<file path="src/rtl/muldiv_unit.sv">
// muldiv_unit: iterative radix-2 multiply / restoring divide, one bit per cycle.
// Divider datapath is built only when MULDIV_DIVIDER_EN is defined.
module muldiv_unit #(
  parameter int WIDTH = 32,
  parameter int CNTW  = $clog2(WIDTH) + 1
) (
  input  logic             clk,
  input  logic             rst_n,
  input  logic             start,
  input  logic [1:0]       op,
  input  logic [WIDTH-1:0] a,
  input  logic [WIDTH-1:0] b,
  output logic             busy,
  output logic             done,
  output logic [WIDTH-1:0] hi,
  output logic [WIDTH-1:0] lo,
  output logic             div_by_zero,
  output logic             illegal
);

`ifdef MULDIV_DIVIDER_EN
  localparam bit DIV_EN = 1'b1;
`else
  localparam bit DIV_EN = 1'b0;
`endif

  typedef enum logic [1:0] {
    IDLE,
    CALC,
    FIX
  } state_t;

  state_t           state;
  logic [CNTW-1:0]  cnt;
  logic             is_div;
  logic             neg_q;
  logic             neg_r;
  logic             dz;
  logic             fin;
  logic [WIDTH-1:0] a_q;
  logic [WIDTH-1:0] d_q;
  logic [WIDTH-1:0] p_hi;
  logic [WIDTH-1:0] p_lo;

  logic             sgn;
  logic             a_neg;
  logic             b_neg;
  logic [WIDTH-1:0] a_mag;
  logic [WIDTH-1:0] b_mag;
  logic             b_zero;

  always_comb begin
    sgn    = ~op[0];
    a_neg  = sgn & a[WIDTH-1];
    b_neg  = sgn & b[WIDTH-1];
    a_mag  = a_neg ? -a : a;
    b_mag  = b_neg ? -b : b;
    b_zero = (b == '0);
  end

  logic [WIDTH:0]   m_sum;
  logic [WIDTH-1:0] s_hi;
  logic [WIDTH-1:0] s_lo;

`ifdef MULDIV_DIVIDER_EN
  logic [WIDTH:0]   d_sh;
  logic [WIDTH:0]   d_diff;
`endif

  // p_lo holds multiplier / dividend bits, p_hi the partial product / remainder
  always_comb begin
    m_sum = {1'b0, p_hi} + (p_lo[0] ? {1'b0, d_q} : '0);
    s_hi  = m_sum[WIDTH:1];
    s_lo  = {m_sum[0], p_lo[WIDTH-1:1]};
`ifdef MULDIV_DIVIDER_EN
    d_sh   = {p_hi, p_lo[WIDTH-1]};
    d_diff = d_sh - {1'b0, d_q};
    if (is_div) begin
      if (!d_diff[WIDTH]) begin
        s_hi = d_diff[WIDTH-1:0];
        s_lo = {p_lo[WIDTH-2:0], 1'b1};
      end else begin
        s_hi = d_sh[WIDTH-1:0];
        s_lo = {p_lo[WIDTH-2:0], 1'b0};
      end
    end
`endif
  end

  logic [2*WIDTH-1:0] prod;
  logic [WIDTH-1:0]   f_hi;
  logic [WIDTH-1:0]   f_lo;

  always_comb begin
    prod = {p_hi, p_lo};
    f_hi = p_hi;
    f_lo = p_lo;
    if (dz) begin
      f_hi = a_q;
      f_lo = '1;
    end else if (is_div) begin
      if (neg_q) f_lo = -p_lo;
      if (neg_r) f_hi = -p_hi;
    end else if (neg_q) begin
      {f_hi, f_lo} = -prod;
    end
  end

  assign busy = (state != IDLE);

  // fin marks the commit cycle: results reach hi/lo together with done
  always_ff @(posedge clk or negedge rst_n) begin
    if (!rst_n) begin
      state       <= IDLE;
      cnt         <= '0;
      is_div      <= 1'b0;
      neg_q       <= 1'b0;
      neg_r       <= 1'b0;
      dz          <= 1'b0;
      fin         <= 1'b0;
      a_q         <= '0;
      d_q         <= '0;
      p_hi        <= '0;
      p_lo        <= '0;
      hi          <= '0;
      lo          <= '0;
      done        <= 1'b0;
      illegal     <= 1'b0;
      div_by_zero <= 1'b0;
    end else begin
      done    <= 1'b0;
      illegal <= 1'b0;
      if (fin) begin
        hi          <= p_hi;
        lo          <= p_lo;
        done        <= 1'b1;
        div_by_zero <= dz;
        fin         <= 1'b0;
      end
      unique case (state)
        IDLE: begin
          if (start && !fin) begin
            if (op[1] && !DIV_EN) begin
              illegal <= 1'b1;
            end else begin
              is_div      <= op[1];
              a_q         <= a;
              d_q         <= b_mag;
              p_hi        <= '0;
              p_lo        <= a_mag;
              neg_q       <= a_neg ^ b_neg;
              neg_r       <= a_neg;
              dz          <= op[1] & b_zero;
              div_by_zero <= 1'b0;
              cnt         <= CNTW'(WIDTH);
              state       <= (op[1] && b_zero) ? FIX : CALC;
            end
          end
        end
        CALC: begin
          p_hi <= s_hi;
          p_lo <= s_lo;
          cnt  <= cnt - 1'b1;
          if (cnt == CNTW'(1)) state <= FIX;
        end
        FIX: begin
          p_hi  <= f_hi;
          p_lo  <= f_lo;
          fin   <= 1'b1;
          state <= IDLE;
        end
        default: state <= IDLE;
      endcase
    end
  end

endmodule

</file>
<file path="config.mk">
export PLATFORM = asap7
export DESIGN_NAME = muldiv_unit
export DESIGN_NICKNAME = d
export VERILOG_FILES = /design/src/rtl/muldiv_unit.sv
export SDC_FILE = /design/constraint.sdc
export NUM_CORES = 1
export LEC_CHECK = 0
export BUFFER_PORTS_ARGS = -buffer_cell BUFx2_ASAP7_75t_R
export CELL_PAD_IN_SITES_DETAIL_PLACEMENT = 0
export CELL_PAD_IN_SITES_GLOBAL_PLACEMENT = 1
export CORE_ASPECT_RATIO = 0.7
export CORE_MARGIN = 1
export CORE_UTILIZATION = 53
export CORNER = BC
export DETAILED_ROUTE_END_ITERATION = 12
export PLACE_DENSITY = 0.85
export SLEW_MARGIN = 25
export SYNTH_ARGS = -nofsm -noshare
export SYNTH_HDL_FRONTEND = slang
export SYNTH_SLANG_ARGS = --single-unit
export TNS_END_PERCENT = 10
</file>
<file path="constraint.sdc">
# times in ps, capacitances in fF
create_clock -name clk -period 910 [get_ports clk]
set_input_delay 91 -clock clk [delete_from_list [all_inputs] [get_ports clk]]
set_output_delay 91 -clock clk [all_outputs]
set_load 5 [all_outputs]
</file>
==> results of run 1 <==
## power groups by stage
stage | clock network, mW | registers, mW | logic (mW)
final | 0.277 | 0.233 | 0.0580
after global routing | 0.288 | 0.233 | 0.0609
after detailed placement | 0 | 0.240 | 0.0564
after CTS | 0.278 | 0.234 | 0.0564
after floorplan | 0 | 0.239 | 0.0340
after global placement | 0 | 0.240 | 0.0560
## worst paths after layout
| kind | to | cells after the start | slack [ps] |
|---|---|---|---|
| max | p_hi[28] | 9 | 466 |
| min | illegal | 2 | 42 |
| max reg2reg | p_hi[28] | 9 | 466 |
| min reg2reg | hi[27] | 2 | 47 |
| max in group asynchronous | lo[0] | 4 | 719 |
| min in group asynchronous | lo[20] | 1 | 45 |
## sequential cells by signal (all words and copies together) (netlist names)
name,count
a_q,32
cnt,6
d_q,32
div_by_zero,1
done,1
dz,1
fin,1
hi,32
illegal,1
lo,32
neg_q,1
p_hi,32
p_lo,32
state,2
## per-layer routing
metal	wire (µm)	global-route usage, %	vias up
M7	0	0	-
M6	0	0	0
M5	119	1.62	2
M4	1060	6.02	130
M3	2690	22.8	1530
M2	2450	34.9	10560
M1	-	-	6725
## cells by family after synthesis
logic type	after synthesis	synth area share [%]
AOI/OAI and AO/OA	558	25.9
other	1	0.0178
buffers and inverters	301	7.32
and+or+nand+nor	630	24.1
adders and majority gates	15	0.831
DFF	206	31.8
xor gates and xnor gates	154	10.0
## layout make-up
| class | instances | area, µm² |
|---|---|---|
| well taps | 166 | 4.84 |
| clock inverters | 4 | 0.365 |
| tie cells | 206 | 9.01 |
| repair buffers | 153 | 12.2 |
| multi-input cells | 1357 | 150 |
| inverters | 136 | 5.96 |
| clock buffers | 17 | 4.67 |
| flip-flops and latches | 206 | 78.1 |
| fillers | 2481 | 193 |
## synth_stat cells, types with 3 or more instances
library cell	n	area [µm²]
AND2x2	69	6.04
AND3x1	74	6.47
AND4x1	45	4.59
AND5x1	22	2.57
AO211x2	8	1.87
AO21x1	134	11.7
AO221x1	12	1.75
AO31x2	9	2.10
AO32x1	8	0.933
AOI211x1	12	2.10
AOI21x1	58	6.77
AOI22x1	6	0.875
BUFx2	164	12.0
DFFASRHQNx1	206	78.1
INVx1	136	5.95
MAJx2	14	1.84
NAND2x1	148	12.9
NAND3x1	10	1.60
NOR2x1	76	6.65
NOR3x1	13	2.08
OA211x2	36	4.20
OA21x2	199	20.3
OA221x2	3	0.700
OA222x2	4	0.700
OA22x2	15	2.19
OA31x2	6	1.31
OA33x2	9	1.31
OAI21x1	31	3.62
OR2x2	47	4.11
OR3x1	68	5.95
OR4x1	39	3.98
OR5x1	18	2.10
XNOR2x2	117	18.8
XOR2x2	37	5.93
## through the flow
stage | cell area (µm²) | setup WS (ps) | util, % | std cells
global placement | 259 | 498 | 56.5 | 2221
floorplan | 255 | 506 | - | 2070
global route | 265 | 471 | 57.8 | 2245
detailed placement | 259 | 496 | 56.5 | 2221
CTS | 264 | 504 | 57.6 | 2242
finish | 265 | 466 | 57.8 | 2245
## cell usage in the layout, fill, tap and decap left out, types with 14 or more instances in the layout
master,n
DFFASRHQNx1,206
TIEHIx1,206
OA21x2,199
NAND2x1,148
INVx1,135
BUFx2,135
AO21x1,134
XNOR2x2,117
NOR2x1,76
AND3x1,74
AND2x2,69
OR3x1,67
AOI21x1,58
OR2x2,47
AND4x1,44
OR4x1,39
XOR2x2,37
OA211x2,36
OAI21x1,31
AND5x1,22
OR5x1,18
OA22x2,15
MAJx2,14
==> out/metrics.cfg, run 1 <==
[routing]
viasPerCell = 8.44
vias = 18947
wl_per_cell_um = 2.82
drc_errors = 0
drtIter0Drc = 407
drtPass1Iterations = 4
drtAntennaViolNets = 0
routed_wl_mm = 6.32

[floorplan]
dieHeight_um = 20.0
fp.dieW_um = 27.7
core_region_area_um2 = 458
die_area_um2 = 555
boundaryPins = 137
start_util_pct = 53.7
num_rows = 66

[synth]
yosysWarnings = 1
synth_seq_cells = 206
syn_area_per_cell_um2 = 0.132
synth_cells = 1865
ys_types = 43
netlist_area_um2 = 246
async_flop_share_pct = 100
synth_ff_type = DFFASRHQNx1
seq_area_frac_synth_pct = 31.8

[clock_tree]
path_clk_slew_ps = 17
clockRootBuffer = BUFx8
clkSinkCount = 206
postCtsSetupRepairBufs = 0
max-clock-path-buffers = 3
htreeDepth = 1
ctsHoldBuffers = 0
post_cts_resized = 0
cts_tree = done
numCtsBuffers = 13
clk-insertion-delay-late_ps = 64

[worst_setup_path]
setup.worst_path.end_class = register
reg2reg_from = p_lo[0]
slowest_delay_ps = 99
crit_required_ps = 958
critPathKind = register to register
cp_data_arrival_time_ps = 492
cp_top_family = buffers and inverters
cp-start-kind = register
crit_path_start = p_lo[0]
crit_fanout = 67
path_buf_inv = 2
crit_chain = BUFx3 > INVx1 > AND5x1 > OA33x2 > AND5x1 > AO221x1 > AOI211x1 > XOR2x2 > AO221x1
cp_slowest_cell = INVx1

[outcome]
status = finished clean

[power_and_ir_drop]
total_power_mw = 0.569
pwr-share-seq_pct = 41.1
p_switching_mw = 0.163
swShare_pct = 28.6
pwr-share-comb_pct = 10.2
leakagePower_nw = 176
p_per_area_nw_per_um2 = 2150
internal_power_mw = 0.406
clockPowerShare_pct = 48.7
peakVddDrop_mv = 1.41

[sta]
finalHoldViolCount = 0
fin_skew_ps = 5.83
setup_viol = 0
min_period_ps = 444
final.setup.tns_ps = 0
final_max_slew_viol_count = 0
fin_crit_sh_pct = 48.8
hold_ws_ps = 41.6
grt_setup_unrepaired = no
maxSlewHeadroom_pct = 24.3
fmax_mhz = 2250
tightestPinTransition_ps = 242

[grt]
grt_overflow = 0
grt_pass1_vias = 15839
grt_pass1_wl_mm = 9.28
grt_max_degree = 127
grt_util_all_layers_pct = 13.2

[run]
drv_cap = 0

[place]
dpl.hpwl_mm = 4.69
io_buffers = 136
place_congestion = 0.608

[hold_path]
hp-start = start
min_path_type = primary input to register

[layout]
final_nets = 2143
num_antenna_cells = 0
area_growth_pct = 7.74
drive_gt1_share_pct = 36.3

No activity file was read; power rests on OpenSTA's default activity.
==> run 2, diff against run 1 <==
--- a/config.mk
+++ b/config.mk
@@ -10,10 +10,10 @@
 export CELL_PAD_IN_SITES_GLOBAL_PLACEMENT = 1
 export CORE_ASPECT_RATIO = 0.7
 export CORE_MARGIN = 1
-export CORE_UTILIZATION = 53
+export CORE_UTILIZATION = 45
 export CORNER = BC
 export DETAILED_ROUTE_END_ITERATION = 12
-export PLACE_DENSITY = 0.85
+export PLACE_DENSITY = 0.77
 export SLEW_MARGIN = 25
 export SYNTH_ARGS = -nofsm -noshare
 export SYNTH_HDL_FRONTEND = slang
==> constraint.sdc (replaced) <==
# times in ps, capacitances in fF
create_clock -name clk -period 400 [get_ports clk]
set_input_delay 40 -clock clk [delete_from_list [all_inputs] [get_ports clk]]
set_output_delay 40 -clock clk [all_outputs]
set_load 5 [all_outputs]
==> run 2 against run 1 <==
Sequential share of layout area is 0.69 points lower. Design area is 2.4% higher. Largest power group unchanged. Clock power is 120% higher. Fmax is 26% higher. Utilization is 7.8 points lower.
==> out/metrics.cfg, run 2 (synthesis gave the netlist of run 1 again) <==
[outcome]
status = finished clean

[clock_tree]
path_clk_slew_ps = 17
htreeDepth = 1
clk-insertion-delay-late_ps = 63
numCtsBuffers = 13
clockRootBuffer = BUFx8
max-clock-path-buffers = 3
cts_tree = done
clkSinkCount = 206

[place]
dp_cells = 2277
place_congestion = 0.619
dpl.hpwl_mm = 5.04
place_ws_ps = 37.8
io_buffers = 136
placed_area_um2 = 263

[grt]
m3_usage_pct = 20.2
busiest_layer = M2
grt_pass1_wl_mm = 9.60
grtUsagem2_pct = 32.0
grt_max_degree = 76
grt_overflow = 0
grt_util_all_layers_pct = 11.9
m4_usage_pct = 4.97
grt_pass1_vias = 16521

[worst_setup_path]
setup.worst_path.end_class = register
crit_required_ps = 450
reg2reg_from = p_lo[0]
cp_top_family = compound AO/OA/AOI/OAI gates
cp-start-kind = register
path_buf_inv = 2
slowest_delay_ps = 68
reg2reg_to = p_hi[20]
crit_chain = BUFx3 > BUFx6f > OA21x2 > OR4x1 > OA211x2 > AOI221x1 > AO221x1 > XNOR2x2 > OA33x2 > AOI21x1
critPathKind = register to register
rr_worst_depth = 10
crit_fanout = 31
cp_data_arrival_time_ps = 402
r2r_slack_ps = 49
cp_slowest_cell = DFFASRHQNx1

[floorplan]
fp.dieW_um = 29.9
core_region_area_um2 = 542
die_area_um2 = 645
dieHeight_um = 21.6
boundaryPins = 137
num_rows = 72
start_util_pct = 45.4

[sta]
tightestPinTransition_ps = 159
finalHoldViolCount = 0
hold_ws_ps = 4.43
maxSlewHeadroom_pct = 50.3
final.setup.tns_ps = 0
final_max_slew_viol_count = 0
setup_viol = 0
min_period_ps = 351
fmax_mhz = 2850
fin_crit_sh_pct = 87.8
postLayoutSetupSlackWorst_ps = 48.6
fin_skew_ps = 6.09
grt_setup_unrepaired = no

[routing]
drtAntennaViolNets = 0
wl_per_cell_um = 2.78
drtPass1Iterations = 4
routed_wl_mm = 6.50
drtIter0Drc = 460
vias = 19466
viasPerCell = 8.33
drc_errors = 0

[power_and_ir_drop]
leakagePower_nw = 182
total_power_mw = 1.28
p_per_area_nw_per_um2 = 4710
peakVddDrop_mv = 3.19

[hold_path]
hp-start = op[1]
min_path_cells = 3
min_to = illegal
min_path_type = primary input to register

[layout]
multi_input_area_um2 = 150
post-route-util_pct = 50.0
final_cell_mix = DFFASRHQNx1, TIEHIx1, OA21x2
fillers = 2918
num_antenna_cells = 0
ff_latch_area_um2 = 78.1
drive_gt1_share_pct = 38.6
final_nets = 2220
area_growth_pct = 10.3
fin_area_um2 = 271
fin_cells = 2336

[run]
drv_cap = 0

[run 2: cell types whose count changed in the layout (fill, tap and decap cells not counted)]
cell / delta
BUFx12: -1
BUFx16f: -2
INVx3: +2
INVx4: -2
BUFx2: +38
BUFx6f: +7
BUFx3: +34
[run 2: area by class of cell]
cell class / instances / area share (%)
clock buffers: 16 / 1.63
clock inverters: 4 / 0.124
inverters: 136 / 2.20
multi-input cells: 1357 / 55.2
flip-flops and latches: 206 / 28.8
well taps: 181 / 1.95
tie cells: 206 / 3.32
repair buffers: 230 / 6.75
[run 2: layer usage]
| metal | vias to the layer above | wire [µm] |
|---|---|---|
| M1 | 6878 | - |
| M2 | 10892 | 2700 |
| M3 | 1520 | 2660 |
| M4 | 166 | 992 |
| M5 | 10 | 145 |
| M6 | 0 | 3 |
| M7 | - | 0 |
[run 2: what timing repair did]
action | 4_1_cts | 5_1_grt
setup buffers | 0 | 0
endpoints found under the hold margin | 37 | 2
resized for setup | 0 | 0
hold buffers | 37 | 1
[run 2: worst max-delay path by stage]
stage / from / to / cells past startpoint
floorplan: p_lo[0] / p_hi[13] / 15
global placement: b[0] / d_q[25] / 9
detailed placement: b[0] / d_q[25] / 9
CTS: p_lo[0] / p_hi[30] / 10
global route: p_lo[0] / p_hi[30] / 10
finish: p_lo[0] / p_hi[20] / 10
[run 2: worst reg2reg max path: stages (launching register included)]
cell and delay [ps]:
DFFASRHQNx1 68, BUFx3 32, BUFx6f 24, OA21x2 32, OR4x1 31, OA211x2 31
AOI221x1 20, AO221x1 34, XNOR2x2 29, OA33x2 27, AOI21x1 10
[run 2: power by group]
group / switching, mW / leakage [nW] / internal [mW]
Sequential: 0 / 23.4 / 0.531
Combinational: 0.0767 / 154 / 0.0635
Clock: 0.288 / 4.65 / 0.318
Total: 0.364 / 182 / 0.912
==> run 3, diff against run 2 <==
--- a/config.mk
+++ b/config.mk
@@ -13,6 +13,8 @@
 export CORE_UTILIZATION = 45
 export CORNER = BC
 export DETAILED_ROUTE_END_ITERATION = 12
+export GPL_TIMING_DRIVEN = 0
+export HOLD_SLACK_MARGIN = 12.0
 export PLACE_DENSITY = 0.77
 export SLEW_MARGIN = 25
 export SYNTH_ARGS = -nofsm -noshare
==> run 3 against run 2 <==
The flow now finishes with violations (negative setup slack). Hold slack improved by 8.8 ps. Cell count rose by 7.8%. Fmax fell by 13%. Clock power fell by 0.7%. Design area rose by 4.7%. Critical path depth rose by 3. Die area did not move. Global-route usage rose by 2.2 points. Critical path type unchanged.
==> out/metrics.cfg, run 3 (synthesis gave the netlist of run 1 again) <==
[outcome]
status = complete, but fails checks
violations = negative setup slack

[power_and_ir_drop]
leakagePower_nw = 192
clockPowerShare_pct = 46.7
pwr-share-comb_pct = 12.3
p_per_area_nw_per_um2 = 4550
pwr-share-seq_pct = 41.1
peakVddDrop_mv = 2.99
swShare_pct = 29.8
p_switching_mw = 0.385
internal_power_mw = 0.906

[worst_setup_path]
crit_required_ps = 447
crit_fanout = 37
cp-start-kind = register
setup.worst_path.end_class = register
critPathKind = register to register
cp_data_arrival_time_ps = 449

[place]
placed_area_um2 = 271
dp_cells = 2390
io_buffers = 136
dpl.hpwl_mm = 6.08
place_congestion = 0.637

[routing]
drc_errors = 0
drtPass1Iterations = 5
routed_wl_mm = 7.75
drtAntennaViolNets = 0
drtIter0Drc = 558
vias = 20882
wl_per_cell_um = 3.08
viasPerCell = 8.29

[floorplan]
die_area_um2 = 645
dieHeight_um = 21.6
start_util_pct = 45.4
core_region_area_um2 = 542
num_rows = 72
boundaryPins = 137
fp.dieW_um = 29.9

[layout]
fin_cells = 2518
final_common_cell = BUFx2
ff_latch_area_um2 = 78.1
post-route-util_pct = 52.4
final_cell_mix = BUFx2, DFFASRHQNx1, TIEHIx1
area_growth_pct = 15.5
multi_input_area_um2 = 150
fin_area_um2 = 284
drive_gt1_share_pct = 43.2
num_antenna_cells = 0
final_nets = 2401
fillers = 2995

[grt]
grt_util_all_layers_pct = 14.1
grt_max_degree = 75
grt_pass1_vias = 17533
grt_overflow = 0
grt_pass1_wl_mm = 11.0

[sta]
fin_crit_sh_pct = 101
maxSlewHeadroom_pct = 56.6
fin_skew_ps = 7.16
min_period_ps = 402
postLayoutSetupSlackWorst_ps = -2.11
final_max_slew_viol_count = 0
grt_setup_unrepaired = no
final.setup.tns_ps = -2.11
fmax_mhz = 2490
finalHoldViolCount = 0
setup_viol = 1
tightestPinTransition_ps = 139

[clock_tree]
cts_tree = done
htreeDepth = 1
path_clk_slew_ps = 18
max-clock-path-buffers = 3
numCtsBuffers = 13
clk-insertion-delay-late_ps = 64
clockRootBuffer = BUFx8
clkSinkCount = 206

[hold_path]
min_path_type = primary input to register

[run]
drv_cap = 0

run 3: changes by cell type in the layout (fill, tap and decap cells not counted), sizes merged:
| cell | change |
|---|---|
| BUF | +180 |
| CKINVDC | +1 |
| INV | +1 |
run 3: area by class of cell:
| type | count | area share, % |
|---|---|---|
| inverter | 136 | 2.10 |
| sequential | 206 | 27.5 |
| tie | 206 | 3.18 |
| buffer | 162 | 4.19 |
| clock buffer | 15 | 1.46 |
| timing repair buffer | 249 | 6.70 |
| tap | 181 | 1.86 |
| clock inverter | 6 | 0.272 |
| multi-input combinational | 1357 | 52.7 |
run 3: path summary, 6_finish.rpt:
path	slack, ps	end	startpoint	cells past startpoint
max in group asynchronous	273	cnt[4]	rst_n	6
worst max register to register	-2	p_hi[17]	p_lo[0]	13
worst min register to register	48	hi[21]	hi[21]	2
min in group asynchronous	22	p_hi[28]	rst_n	5
worst max-delay path	-2	p_hi[17]	p_lo[0]	13
worst min-delay path	13	d_q[11]	b[11]	5
run 3: worst max-delay path: stages (launching register included):
cell and delay (ps):
DFFASRHQNx1 50, BUFx4f 28, BUFx3 44, NOR2x1 17
FAx1 18, BUFx3 21, OR4x1 27, OA21x2 15
AO211x2 21, AO21x1 25, AO21x1 25, OA21x2 21
XNOR2x2 21, AO221x1 18
run 3: power by group through the flow:
| stage | Clock [mW] | Sequential, mW | Combinational [mW] |
|---|---|---|---|
| global placement | 0 | 0.552 | 0.129 |
| finish | 0.602 | 0.530 | 0.159 |
| floorplan | 0 | 0.545 | 0.0771 |
| CTS | 0.604 | 0.531 | 0.157 |
| global route | 0.629 | 0.530 | 0.166 |
| detailed placement | 0 | 0.545 | 0.134 |
run 3: per-layer routing:
metal / track usage (%) / vias to the layer above / wire, µm
M3: 24.4 / 1866 / 3200
M7: 0 / - / 0
M4: 8.41 / 161 / 1460
M1: - / 7241 / -
M5: 1.59 / 8 / 138
M6: 0 / 0 / 9
M2: 35.5 / 11606 / 2950
run 3: timing repair:
item,in CTS,in global routing
endpoints found under the setup margin,15,9
cloned,0,0
setup buffers,1,2
pin swaps,1,0
endpoints found under the hold margin,121,1
gates resized for setup,4,0
hold buffers,106,1
run 3: per-stage QoR:
stage                     total power [mW]  hold slack, ps  setup WS [ps]
after floorplan                      0.622            23.1           2.07
after detailed placement             0.679            38.9          -73.3
final                                 1.29            13.2          -2.11
after CTS                             1.29            12.5           1.80
after global placement               0.680            48.1          -72.2
after global routing                  1.33            13.2           3.14
